### src/rtl/spi_arb_pkg.sv
// Shared types and constants for the SPI response arbiter.
package spi_arb_pkg;

    typedef enum logic [1:0] {
        StIdle = 2'd0,
        StWait = 2'd1,
        StHold = 2'd2
    } arb_state_e;

    localparam int unsigned SPI_ARB_MAX_REQ = 8;
    localparam int unsigned SPI_ARB_CNT_W   = 8;

    function automatic logic [SPI_ARB_CNT_W-1:0] sat_inc(input logic [SPI_ARB_CNT_W-1:0] v);
        return (v == '1) ? v : v + SPI_ARB_CNT_W'(1);
    endfunction

endpackage

### src/rtl/spi_arb_priority_encoder.sv
// Lowest-index-wins one-hot grant over the requester valids, plus a multiple-valid flag.
module spi_arb_priority_encoder #(
    parameter int unsigned NUM_REQ = 3
) (
    input  logic [NUM_REQ-1:0] valid,
    output logic [NUM_REQ-1:0] grant,
    output logic               any_valid,
    output logic               multi_valid
);

    always_comb begin
        // x & -x isolates the lowest set bit
        grant       = valid & (~valid + NUM_REQ'(1));
        any_valid   = |valid;
        multi_valid = |(valid & ~grant);
    end

endmodule

### src/rtl/spi_response_arbiter.sv
// Arbitrates the SPI response path between NUM_REQ blocks per transaction.
// Optional SPI_ARB_STATUS_EN: STATUS_OPCODE returns a saturating collision+timeout count.
module spi_response_arbiter
    import spi_arb_pkg::*;
#(
    parameter int unsigned NUM_REQ          = 3,
    parameter int unsigned TIMEOUT_CYCLES   = 64,
    parameter logic [7:0]  DEFAULT_RESPONSE = 8'h00,
    parameter logic [7:0]  STATUS_OPCODE    = 8'hDC
) (
    input  logic                    clock_in,
    input  logic                    reset_in,
    input  logic [7:0]              opcode_in,
    input  logic                    opcode_valid_in,
    input  logic [NUM_REQ-1:0][7:0] response_in,
    input  logic [NUM_REQ-1:0]      response_valid_in,
    output logic [7:0]              response_out,
    output logic                    response_valid_out,
    output logic [NUM_REQ-1:0]      grant_out,
    output logic                    collision_out,
    output logic                    timeout_out
);

    localparam int unsigned        TIMER_W    = $clog2(TIMEOUT_CYCLES + 1);
    localparam logic [TIMER_W-1:0] TIMER_LAST = TIMER_W'(TIMEOUT_CYCLES - 1);
    localparam logic [TIMER_W-1:0] TIMER_MAX  = '1;

    arb_state_e         state_q;
    logic [TIMER_W-1:0] timer_q;
    logic               opcode_valid_q;
    logic [7:0]         resp_q;
    logic               resp_valid_q;
    logic [NUM_REQ-1:0] grant_q;
    logic               collision_q;
    logic               timeout_q;

    logic [NUM_REQ-1:0] pe_grant;
    logic               pe_any;
    logic               pe_multi;
    logic [7:0]         win_byte;
    logic [7:0]         own_byte;
    logic               own_valid;

`ifdef SPI_ARB_STATUS_EN
    logic [SPI_ARB_CNT_W-1:0] status_cnt_q;
`else
    logic unused_opcode;
    assign unused_opcode = ^opcode_in;
`endif

    spi_arb_priority_encoder #(
        .NUM_REQ(NUM_REQ)
    ) u_prio (
        .valid      (response_valid_in),
        .grant      (pe_grant),
        .any_valid  (pe_any),
        .multi_valid(pe_multi)
    );

    always_comb begin
        win_byte = '0;
        own_byte = '0;
        for (int i = 0; i < NUM_REQ; i++) begin
            if (pe_grant[i]) win_byte = win_byte | response_in[i];
            if (grant_q[i])  own_byte = own_byte | response_in[i];
        end
        own_valid = |(grant_q & response_valid_in);
    end

    always_ff @(posedge clock_in) begin
        // Tracked through reset so a level already high after reset is not taken as a rise
        opcode_valid_q <= opcode_valid_in;
        if (reset_in) begin
            state_q      <= StIdle;
            timer_q      <= '0;
            resp_q       <= '0;
            resp_valid_q <= 1'b0;
            grant_q      <= '0;
            collision_q  <= 1'b0;
            timeout_q    <= 1'b0;
`ifdef SPI_ARB_STATUS_EN
            status_cnt_q <= '0;
`endif
        end else if (!opcode_valid_in) begin
            state_q      <= StIdle;
            timer_q      <= '0;
            resp_q       <= '0;
            resp_valid_q <= 1'b0;
            grant_q      <= '0;
            collision_q  <= 1'b0;
            timeout_q    <= 1'b0;
        end else begin
            collision_q <= 1'b0;
            timeout_q   <= 1'b0;
            unique case (state_q)
                StIdle: begin
                    if (!opcode_valid_q) begin
                        state_q <= StWait;
                        timer_q <= '0;
                    end
                end
                StWait: begin
                    if (timer_q != TIMER_MAX) timer_q <= timer_q + TIMER_W'(1);
`ifdef SPI_ARB_STATUS_EN
                    if (opcode_in == STATUS_OPCODE) begin
                        resp_q       <= status_cnt_q;
                        resp_valid_q <= 1'b1;
                        grant_q      <= '0;
                        state_q      <= StHold;
                    end else
`endif
                    if (pe_any) begin
                        resp_q       <= win_byte;
                        resp_valid_q <= 1'b1;
                        grant_q      <= pe_grant;
                        collision_q  <= pe_multi;
                        state_q      <= StHold;
`ifdef SPI_ARB_STATUS_EN
                        if (pe_multi) status_cnt_q <= sat_inc(status_cnt_q);
`endif
                    end else if (timer_q == TIMER_LAST) begin
                        resp_q       <= DEFAULT_RESPONSE;
                        resp_valid_q <= 1'b1;
                        grant_q      <= '0;
                        timeout_q    <= 1'b1;
                        state_q      <= StHold;
`ifdef SPI_ARB_STATUS_EN
                        status_cnt_q <= sat_inc(status_cnt_q);
`endif
                    end
                end
                StHold: begin
                    // No owner after timeout or status reply, so the byte stays put
                    if (own_valid) resp_q <= own_byte;
                end
                default: state_q <= StIdle;
            endcase
        end
    end

    assign response_out       = resp_q;
    assign response_valid_out = resp_valid_q;
    assign grant_out          = grant_q;
    assign collision_out      = collision_q;
    assign timeout_out        = timeout_q;

endmodule

### config.mk
export PLATFORM = ihp-sg13g2
export DESIGN_NAME = spi_response_arbiter
export DESIGN_NICKNAME = d
export VERILOG_FILES = /design/src/rtl/spi_arb_pkg.sv /design/src/rtl/spi_arb_priority_encoder.sv /design/src/rtl/spi_response_arbiter.sv
export SDC_FILE = /design/constraint.sdc
export NUM_CORES = 1
export LEC_CHECK = 0
export ABC_AREA = 0
export BUFFER_PORTS_ARGS = -buffer_cell sg13g2_buf_2
export CAP_MARGIN = 10
export CORE_UTILIZATION = 25
export DETAILED_ROUTE_END_ITERATION = 16
export PLACE_DENSITY_LB_ADDON = 0.15
export SYNTH_ARGS = -nofsm -noshare
export SYNTH_HDL_FRONTEND = slang
export SYNTH_SLANG_ARGS = --single-unit
### constraint.sdc
create_clock -name clock_in -period 1.9 [get_ports clock_in]
set_input_delay 0.095 -clock clock_in [delete_from_list [all_inputs] [get_ports clock_in]]
set_output_delay 0.095 -clock clock_in [all_outputs]
set_load 0.05 [all_outputs]
==> results of run 1 <==
## placed cells by master, fill, tap and decap left out, types with 2 or more instances in the layout
master | Yosys | layout
nor2_1 | 10 | 10
a221oi_1 | 16 | 16
nand3_1 | 12 | 12
nor3_1 | 5 | 5
a22oi_1 | 10 | 10
and4_1 | 2 | 2
dfrbpq_1 | 24 | 24
nand2_1 | 12 | 12
buf_2 | 6 | 43
nor2b_2 | 3 | 3
buf_1 | 1 | 10
and2_1 | 4 | 4
o21ai_1 | 21 | 21
buf_4 | 0 | 5
inv_1 | 20 | 20
nand3b_1 | 2 | 2
a21o_1 | 3 | 3
or2_1 | 2 | 2
tiehi | 1 | 24
nor2b_1 | 3 | 3
nand2b_1 | 5 | 5
nand4_1 | 2 | 2
a21oi_1 | 13 | 13
## stage by stage
stage	instances	utilization, %	hold slack, ps	area (um2)	power (mW)
finish	257	31.54	105.3	3322	0.9992
global route	257	31.54	94.27	3322	1.041
CTS	257	31.54	94.07	3322	1.013
detailed placement	251	30.70	198.5	3233	0.7950
global placement	251	30.70	196.7	3233	0.7947
floorplan	206	-	127.2	2856	0.7565
## worst max path at each step
| stage | cells after the start | slack (ps) | startpoint | endpoint |
|---|---|---|---|---|
| after floorplan | 6 | 640 | grant_out[0]$_SDFFE_PP0P_ | response_out[0]$_SDFFE_PP0P_ |
| after global placement | 7 | 540 | state_q[0]$_SDFFE_PP0P_ | response_out[3]$_SDFFE_PP0P_ |
| after detailed placement | 7 | 520 | state_q[0]$_SDFFE_PP0P_ | response_out[2]$_SDFFE_PP0P_ |
| after CTS | 7 | 500 | state_q[0]$_SDFFE_PP0P_ | response_out[2]$_SDFFE_PP0P_ |
| after global routing | 7 | 360 | state_q[0]$_SDFFE_PP0P_ | response_out[2]$_SDFFE_PP0P_ |
| final | 7 | 510 | state_q[0]$_SDFFE_PP0P_ | response_out[2]$_SDFFE_PP0P_ |
## metal layers
metal	vias up	global-route usage (%)	wire length [um]
Metal3	8	7.169	2854
Metal2	659	11.69	3367
Metal5	-	0	0
Metal1	808	-	-
Metal4	0	0	31
## registers in the layout (all words and copies together), names as in the netlist
signal,cells
response_out,8
timer_q,7
grant_out,3
state_q,2
collision_out,1
opcode_valid_q,1
response_valid_out,1
timeout_out,1
## tightest hold or removal path, cell delays in order
cell and delay (ps):
buf_2 80, nand2_1 40, a21oi_1 50
## cell usage after synthesis (all sizes together)
cell | n | area (um2)
xor2 | 1 | 14.52
nor2b | 6 | 65.32
xnor2 | 1 | 14.52
buf | 8 | 85.28
nand2 | 12 | 87.09
or2 | 2 | 18.14
o21ai | 21 | 190.5
nand2b | 6 | 59.88
and4 | 2 | 29.03
inv | 20 | 108.9
a221oi | 16 | 232.2
a21oi | 14 | 132.5
nand4 | 2 | 21.77
and2 | 4 | 36.29
a21o | 3 | 38.10
nand3 | 12 | 108.9
a22oi | 10 | 108.5
nor2 | 10 | 72.58
dfrbpq | 24 | 1176
nor3 | 5 | 45.36
tiehi | 1 | 7.258
nand3b | 2 | 25.40
nor4 | 1 | 10.89
## cell type report
class / instances / area, um2
fillers: 743 / 7210
multi-input cells: 130 / 1312
flip-flops and latches: 24 / 1176
repair buffers: 54 / 479.0
tie cells: 24 / 174.2
inverters: 20 / 108.9
clock buffers: 5 / 72.58
## power groups by stage
stage	Clock (mW)	Combinational, mW	Sequential (mW)
after CTS	0.226	0.0968	0.689
after global placement	0	0.0951	0.700
after global routing	0.245	0.107	0.689
final	0.213	0.0966	0.690
after detailed placement	0	0.0954	0.700
after floorplan	0	0.0529	0.704
## cells by family after synthesis
family,after synthesis
compound gates,64
other cells,1
xor+xnor,2
simple gates,64
buf+inv,28
flops,24
==> metrics.md, run 1 <==
| Metric | Value |
|---|---|
| Outcome | `finished, final reports clean` |
| Worst Path Buf+Inv | `2` |
| CP required | `1960 ps` |
| FF+latch count, synth | `24` |
| Fin. Hold Viols | `0` |
| Comb power frac | `slightly below 10%` |
| XOR/XNOR Fraction of Synth Area | `1.080%` |
| Reg2reg path depth | `7` |
| Number of detailed-route iterations in the first pass | `4` |
| CTS tree | `done` |
| WL final | `6.253 mm` |
| Fin crit share | `approximately three quarters` |
| Worst-path clk slew | `50 ps` |
| WP data arrival | `1450 ps` |
| Worst setup margin | `509.3 ps` |
| Clock Sinks | `24` |
| Inserted Clock Buffers | `5` |
| Number of global-route vias before repair | `1533` |
| Mux share of post-synthesis cell area | `0%` |
| Setup Fix Bufs, Post-CTS | `0` |
| Slowest library cell on the worst path | `a221oi_1` |
| Net load switching power | `174.7 uW` |
| Hold Buf Count CTS | `1` |
| Worst Setup End Kind | `flip-flop` |
| Cell variety after synth | `28` |
| FMAX | `719.0 MHz` |
| Part of the power in registers | `~69%` |
| Row count | `27` |
| Setup violators final | `0` |
| Pin count of the biggest net entering global routing | `9` |
| Critical path class | `reg2reg` |
| Die width | `138.7 um` |
| MaxCap Viol Count | `0` |
| Hold endpoint | `collision_out$_SDFF_PP0_` |
| Post-layout min period | `1391 ps` |
| Hold Path Depth | `3` |
| Routability cong. | `slightly below 0.5` |
| Num tapcells | `0` |
| Post-Syn Area per Cell | `roughly 15 um2` |
| Synth Instances | `183` |
| Final Max Tran Viols | `0` |
| Main combinational cell family by area after synthesis | `compound AO/OA/AOI/OAI gates` |
| Global-route usage over all layers | `4.573%` |
| Core area | `10530 um2` |
| Clock share of power | `21.3%` |
| Worst-Skew Late Latency | `190 ps` |
| Max_slew headroom | `88.67%` |
| Hold_sp | `response_valid_in[1]` |
| Hold crit path type | `in2reg` |
| Critical path cell sequence | `buf_1, nor2b_2, a21oi_2, a221oi_1, buf_1, nand3_1, o21ai_1` |
| Drt drc | `0` |
| Ant. Diodes | `0` |
| Largest stage delay, worst path | `about 280 ps` |
| Slew @ Worst Pin | `284.2 ps` |
| Sw frac | `17.48%` |
| DRT antenna net count | `0` |
| Crit path max fanout | `7` |
| Violation count after the first detailed-route iteration | `54` |
| Max Root-Sink Buffers | `2` |
| P per Cell Area | `300.8 nW/um2` |
| Die Y | `138.7 um` |
| Remaining global-route overflow | `0` |
| Clk_skew | `3.583 ps` |
| Setup Slack @ Placement | `between 500 and 600 ps` |
| P_leak | `455.6 nW` |
| Routed WL per cell | `24.33 um` |
| Root buf cell | `buf_4` |
| Fraction of layout cells with a size suffix above 1 | `20.62%` |
| Total number of vias | `approximately 1500` |
| Die ar. | `about 19000 um2` |
| Number of max-fanout violations in the final report | `0` |
| Simple-gate portion of the synthesized area | `21.60%` |
| Clock H-tree levels | `2` |
| Final setup TNS | `0 ps` |
| R2r setup slk | `around 500 ps` |
| VDD IR max | `2.123 mV` |
| Vias per Instance | `~5.7` |
| Number of I/O port buffers | `43` |
| Startpoint types | `flip-flop` |
| Sequential area share after synthesis | `a little over two fifths` |
| RSZ-0062 raised after global routing | `false` |
| CP most frequent cell | `buf_1` |
| Post_cts resized | `0` |
| Boundary pin count | `52` |
| HPWL after DPL | `4.973 mm` |
| Reg2reg end | `response_out[2]$_SDFFE_PP0P_` |
| Power Internal | `824.1 uW` |
| CP top delay family | `compound AO/OA/AOI/OAI gates` |
| Nets | `between 200 and 300` |
| Initial antenna violation count | `0` |
| Synth warnings | `1` |
| Post-synthesis compound-gate area fraction | `26.10%` |
| Initial Util | `25.53%` |
| Area delta synth->final | `23.55%` |
| Reg-to-Reg Start | `state_q[0]$_SDFFE_PP0P_` |
| Mapped Area | `2689 um2` |
| First-pass GRT wire length | `9.813 mm` |
Power figures use the tool's default switching activity.
==> run 2, diff against run 1 <==
ABC_AREA = 1   (was 0)
clock period = 1.2 ns   (was 1.9 ns; I/O delays follow)
==> metrics.md, run 2 <==
| Metric | Value |
|---|---|
| Outcome | `finished, final reports clean` |
| # fillers | `767 (+3.2%)` |
| Post-placement cell area | `3487 um2 (+7.9%)` |
| Die width | `141.0 um (+1.6%)` |
| Synth warnings | `1 (unchanged)` |
| Top post-synthesis cells by area | `dfrbpq_1 (42%), nand2_1 (16%), inv_1 (6.0%)` |
| Clock H-tree levels | `2 (unchanged)` |
| Initial Util | `26.04% (+0.51 points)` |
| Mapped Area | `2807 um2 (+4.4%)` |
| GR Util Metal3 | `7.913% (+0.74 points)` |
| Final setup TNS | `0 ps (unchanged)` |
| Metal4 Use GR | `0% (unchanged)` |
| Post-layout min period | `1117 ps (-274.1 ps)` |
| Metal2 usage | `10.09% (-1.6 points)` |
| VDD IR max | `4.853 mV (+130%)` |
| Critical path class | `reg2reg` |
| Remaining global-route overflow | `0 (unchanged)` |
| Violation count after the first detailed-route iteration | `90 (+67%)` |
| RSZ-0062 raised after global routing | `true` |
| CP required | `1270 ps (-690 ps)` |
| Die ar. | `19870 um2 (+3.3%)` |
| Ant. Diodes | `0 (unchanged)` |
| Area delta synth->final | `29.35%` |
| Mux share of post-synthesis cell area | `0% (unchanged)` |
| Nets | `353 (+19%)` |
| WL final | `6.421 mm (+2.7%)` |
| Number of I/O port buffers | `43 (unchanged)` |
| Slew @ Worst Pin | `220.8 ps (-63.38 ps)` |
| Cell variety after synth | `20 (-29%)` |
| Power Total | `1.624 mW (+62%)` |
| P per Cell Area | `447.2 nW/um2 (+49%)` |
| Core area | `10780 um2 (+2.3%)` |
| Number of detailed-route iterations in the first pass | `4 (unchanged)` |
| Yosys top cell area share | `41.89% (-1.8 points)` |
| Post-Syn Area per Cell | `12.76 um2 (-13%)` |
| Die Y | `141.0 um (+1.6%)` |
| Sequential area share after synthesis | `41.89% (-1.8 points)` |
| Main combinational cell family by area after synthesis | `simple AND/OR/NAND/NOR gates` |
| Setup violators final | `0 (unchanged)` |
| Most frequent cells in the layout | `nand2_1 (59), buf_2 (47), inv_1 (31), tiehi (24), dfrbpq_1 (22)` |
| Worst-path clk slew | `50 ps (about the same)` |
| P_leak | `449.0 nW (-1.4%)` |
| HPWL after DPL | `5.108 mm (+2.7%)` |
| Hold_sp | `response_valid_in[2]` |
| Drt drc | `0 (unchanged)` |
| Simple-gate portion of the synthesized area | `38.27% (+17 points)` |
| Total number of vias | `1577 (+6.9%)` |
| Routability cong. | `0.4874 (+1.0%)` |
| Fin. Hold Viols | `0 (unchanged)` |
| Global-route usage over all layers | `4.448% (-0.13 points)` |
| Multi-input logic area | `1388 um2 (+5.8%)` |
| CTS tree | `done` |
| Fraction of layout cells with a size suffix above 1 | `22.68% (+2.1 points)` |
| Final Max Tran Viols | `0 (unchanged)` |
| Startpoint types | `flip-flop` |
| Initial antenna violation count | `0 (unchanged)` |
| Area leader, netlist | `dfrbpq_1` |
| Worst setup margin | `83.40 ps (-425.9 ps)` |
| Max FFs per register | `8 (unchanged)` |
| Vias per Instance | `5.038 (-12%)` |
| Pin count of the biggest net entering global routing | `9 (unchanged)` |
| Clock Sinks | `24 (unchanged)` |
| Placed Instances | `303 (+21%)` |
| First-pass GRT wire length | `9.892 mm (+0.81%)` |
| Non-filler cells, final | `313 (+22%)` |
| XOR/XNOR Fraction of Synth Area | `0% (-1.1 points)` |
| Setup Slack @ Placement | `26.74 ps (-492.1 ps)` |
| Synth Instances | `220 (+20%)` |
| Hold crit path type | `in2reg` |
| DRT antenna net count | `0 (unchanged)` |
| CP most frequent cell | `nand2_2` |
| Post-synthesis compound-gate area fraction | `10.92% (-15 points)` |
| Inserted Clock Buffers | `5 (unchanged)` |
| MaxCap Viol Count | `0 (unchanged)` |
| Root buf cell | `buf_4` |
| Commonest non-fill, non-tap cell in the layout | `nand2_1` |
| Worst Setup End Kind | `flip-flop` |
| GRT Max-Usage Layer | `Metal2` |
| Number of global-route vias before repair | `1641 (+7.0%)` |
| Reg-to-Reg Start | `timer_q[0]$_SDFFE_PP0P_` |
| Boundary pin count | `52 (unchanged)` |
| Row count | `27 (unchanged)` |
| Slowest library cell on the worst path | `dfrbpq_2` |
| Num tapcells | `0 (unchanged)` |
| FF+latch area | `1179 um2 (+0.31%)` |
| Crit path max fanout | `4 (-3)` |
| FMAX | `895.6 MHz (+25%)` |
| Number of max-fanout violations in the final report | `0 (unchanged)` |
| Critical Path Start | `timer_q[0]$_SDFFE_PP0P_` |
| Worst-Skew Late Latency | `200 ps (about the same)` |
| Max_slew headroom | `91.19% (+2.5 points)` |
| Top_reg_cell synth | `dfrbpq_1` |
| Routed WL per cell | `20.51 um (-16%)` |
| Most numerous cell in the Yosys netlist | `nand2_1` |
| Critical path cell sequence | `nand2_2, buf_1, nor2_2, nand2_2, nor3_2, nand3_1, buf_4, nand2_2, nor2_1, nor3_1` |
| Fin crit share | `93.05% (+20 points)` |
| Post-route cell area | `3631 um2 (+9.3%)` |
| Clk_skew | `6.686 ps (+3.103 ps)` |
| FF+latch count, synth | `24 (unchanged)` |
| Synth cell count leaders | `nand2_1 (61), inv_1 (31), dfrbpq_1 (24), nor2_1 (16), o21ai_1 (13)` |
| Largest stage delay, worst path | `210 ps (-70 ps)` |
| WP data arrival | `1190 ps (-260 ps)` |
| Max Root-Sink Buffers | `2 (unchanged)` |
==> run 2: path summary, 6_finish.rpt <==
| path | end | slack (ps) | cells past startpoint |
|---|---|---|---|
| worst max-delay path | timer_q[0]$_SDFFE_PP0P_ | 80 | 10 |
| worst min-delay path | collision_out$_SDFF_PP0_ | 50 | 3 |
| worst max register to register | timer_q[0]$_SDFFE_PP0P_ | 80 | 10 |
| worst min register to register | response_valid_out$_SDFFE_PP0P_ | 300 | 2 |
==> run 2: power breakdown <==
part	total (mW)	switching, mW	internal (mW)
clock	0.347	0.192	0.154
sequential	1.10	0.00487	1.09
combinational	0.179	0.105	0.0738
total	1.62	0.302	1.32
==> run 2: routing by layer <==
layer   wire length, um  vias up
Metal5                0        -
Metal4               51        0
Metal3             3035       11
Metal2             3334      668
Metal1                -      898
==> run 2: critical path, delay by kind of cell, from the launching register on <==
| family | cells | cell delay, ps |
|---|---|---|
| buffers and inverters | 2 | 200 |
| AND/OR/NAND/NOR | 8 | 590 |
| flip-flops | 1 | 210 |
==> run 2: repair_timing <==
item,CTS,global route
setup buffers,0,4
hold endpoints to repair,1,0
gates resized for setup,0,6
setup endpoints to repair,0,17
hold buffers,1,0
==> run 2: area by class of cell <==
cell class | instances | area share (%)
tie cells | 24 | 4.798
inverters | 31 | 4.648
clock buffers | 5 | 1.999
flip-flops and latches | 24 | 32.48
repair buffers | 72 | 17.84
multi-input cells | 157 | 38.23
==> run 2: cell families (layout without fill, tap and decap cells) <==
logic type             after synthesis  in the layout
AOI/OAI and AO/OA                   29             29
buffers and inverters               38            108
DFF                                 24             24
other                                1             24
and+or+nand+nor                    128            128
==> run 2: per-stage QoR <==
| step | utilization, % | hold WS [ps] |
|---|---|---|
| 6_report | 33.69 | 52.21 |
| 5_1_grt | 33.69 | 42.04 |
| 4_1_cts | 33.18 | 47.39 |
| 3_5_place_dp | 32.36 | 157.5 |
| 3_3_place_gp | 32.36 | 157.1 |
| 2_1_floorplan | - | 92.23 |
==> run 3, diff against run 2 <==
CAP_MARGIN = 20   (was 10)
clock period = 1.5 ns   (was 1.2 ns; I/O delays follow)
==> metrics.md, run 3 (synthesis results as in run 2) <==
| Metric | Value |
|---|---|
| Outcome | `finished, final reports clean` |
| Total number of vias | `1537 (-2.5%)` |
| CTS tree | `done` |
| Final setup TNS | `0 ps (unchanged)` |
| Post-layout min period | `1297 ps (+180.4 ps)` |
| Boundary pin count | `52 (unchanged)` |
| Row count | `27 (unchanged)` |
| Clk_skew | `5.204 ps (-1.482 ps)` |
| Routed WL per cell | `21.03 um (+2.5%)` |
| Routed Metal2 length | `3.296 mm (-1.1%)` |
| Hold crit path type | `in2reg` |
| Routability cong. | `0.4875 (about the same)` |
| Root buf cell | `buf_4` |
| Number of detailed-route iterations in the first pass | `4 (unchanged)` |
| Die ar. | `19870 um2 (unchanged)` |
| Largest stage delay, worst path | `210 ps (about the same)` |
| CP required | `1560 ps (+290 ps)` |
| Inserted Clock Buffers | `5 (unchanged)` |
| Worst-Skew Late Latency | `190 ps (about the same)` |
| Die Y | `141.0 um (unchanged)` |
| Max_slew headroom | `86.53% (-4.7 points)` |
| Area delta synth->final | `23.46%` |
| Slowest library cell on the worst path | `dfrbpq_1` |
| Num tapcells | `0 (unchanged)` |
| Max Root-Sink Buffers | `2 (unchanged)` |
| Violation count after the first detailed-route iteration | `95 (+5.6%)` |
| # fillers | `751 (-2.1%)` |
| WP data arrival | `1360 ps (+170 ps)` |
| CP most frequent cell | `nand2_2` |
| Max FFs per register | `8 (unchanged)` |
| Clock Sinks | `24 (unchanged)` |
| Final Max Tran Viols | `0 (unchanged)` |
| Ant. Diodes | `0 (unchanged)` |
| Initial Util | `26.04% (unchanged)` |
| Worst Setup End Kind | `flip-flop` |
| VDD IR max | `4.185 mV (-14%)` |
| Global-route usage over all layers | `4.453% (+0.0051 points)` |
| Commonest non-fill, non-tap cell in the layout | `nand2_1` |
| Crit path max fanout | `8 (+4)` |
| WL final | `6.245 mm (-2.7%)` |
| Routed Metal3 length | `2.888 mm (-4.8%)` |
| MaxCap Viol Count | `0 (unchanged)` |
| CP top delay family | `simple AND/OR/NAND/NOR gates` |
| P_leak | `463.0 nW (+3.1%)` |
| First-pass GRT wire length | `9.842 mm (-0.51%)` |
| WHS | `70.72 ps (+18.51 ps)` |
| Nets | `337 (-4.5%)` |
| R2r setup slk | `200 ps (+120 ps)` |
| Worst-path clk slew | `50 ps (about the same)` |
| FMAX | `771.0 MHz (-14%)` |
| Critical path class | `reg2reg` |
| Worst Path Buf+Inv | `2 (unchanged)` |
| RSZ-0062 raised after global routing | `false` |
| Drt drc | `0 (unchanged)` |
| Setup violators final | `0 (unchanged)` |
| Setup Fix Bufs, Post-CTS | `0 (unchanged)` |
| Number of max-fanout violations in the final report | `0 (unchanged)` |
| Metal4 Routed Length | `60 um (+18%)` |
| Most frequent cells in the layout | `nand2_1 (61), buf_2 (43), inv_1 (31), dfrbpq_1 (24), tiehi (24)` |
| Slew @ Worst Pin | `337.7 ps (+116.9 ps)` |
| Power Total | `1.280 mW (-21%)` |
| Critical path cell sequence | `nand2_2, nor3_2, nand4_1, nand2_2, nand2_2, buf_1, inv_1, nor2_1, nor3_1` |
| Pin count of the biggest net entering global routing | `9 (unchanged)` |
| Initial antenna violation count | `0 (unchanged)` |
| Vias per Instance | `5.175 (+2.7%)` |
| Util after Layout | `32.15% (-1.5 points)` |
| DRT antenna net count | `0 (unchanged)` |
| Reg-to-Reg Start | `timer_q[0]$_SDFFE_PP0P_` |
| Core area | `10780 um2 (unchanged)` |
| Fin. Hold Viols | `0 (unchanged)` |
| Remaining global-route overflow | `0 (unchanged)` |
| Clock H-tree levels | `2 (unchanged)` |
| Number of I/O port buffers | `43 (unchanged)` |
| HPWL after DPL | `5.058 mm (-0.98%)` |
| P per Cell Area | `369.2 nW/um2 (-17%)` |
| Startpoint types | `flip-flop` |
| Number of global-route vias before repair | `1591 (-3.0%)` |
| Critical Path Start | `timer_q[0]$_SDFFE_PP0P_` |
| Hold_sp | `response_valid_in[2]` |
| Fraction of layout cells with a size suffix above 1 | `20.20% (-2.5 points)` |
| Fin crit share | `86.47% (-6.6 points)` |
| Die width | `141.0 um (unchanged)` |
==> run 3: cell count changes in the layout (fill, tap and decap cells not counted) <==
cell	change
dfrbpq_2	-2
nand2_2	-2
buf_4	-2
nand2_1	+2
buf_8	-1
buf_2	-4
dfrbpq_1	+2
buf_1	-9
==> run 3: metrics by stage <==
stage          instances  area (um2)  setup WS (ps)
2_1_floorplan        243        2974          454.1
3_3_place_gp         291        3377          216.4
3_5_place_dp         291        3377          179.6
4_1_cts              297        3466          163.8
5_1_grt              297        3466          26.86
6_report             297        3466          203.0
==> run 3: path summary, 6_finish.rpt <==
check,endpoint,depth (start not counted)
setup / recovery,grant_out[1]$_SDFFE_PP0P_,9
hold / removal,collision_out$_SDFF_PP0_,3
setup reg to reg,grant_out[1]$_SDFFE_PP0P_,9
hold reg to reg,response_valid_out$_SDFFE_PP0P_,2
==> run 3: final cells by class <==
type / count / area (um2) / area share, %
timing repair buffer: 56 / 493.5 / 14.24
sequential: 24 / 1176 / 33.93
clock buffer: 5 / 72.58 / 2.094
multi-input combinational: 157 / 1381 / 39.84
tie: 24 / 174.2 / 5.026
inverter: 31 / 168.7 / 4.869
==> run 3: what timing repair did <==
action | in CTS | in global routing
hold buffers | 1 | 0
endpoints found under the hold margin | 1 | 0
resized for setup | 0 | 0
==> run 3: worst min-delay path: cells and delay by family <==
family,cells,cell delay [ps]
AOI/OAI and AO/OA,1,40
buffers and inverters,1,70
and+or+nand+nor,1,40
==> run 3: power by group <==
group	switching [mW]	internal [mW]	total [mW]
registers	0.00472	0.874	0.879
clock network	0.142	0.123	0.266
logic	0.0810	0.0535	0.135
total	0.228	1.05	1.28
==> run 3: per-layer routing <==
metal   GRT usage, %  part of all wire, %  vias up
Metal5             0                    0        -
Metal4             0                 0.96        0
Metal3         7.716                   46       17
Metal2         10.37                   53      652
Metal1             -                    -      868
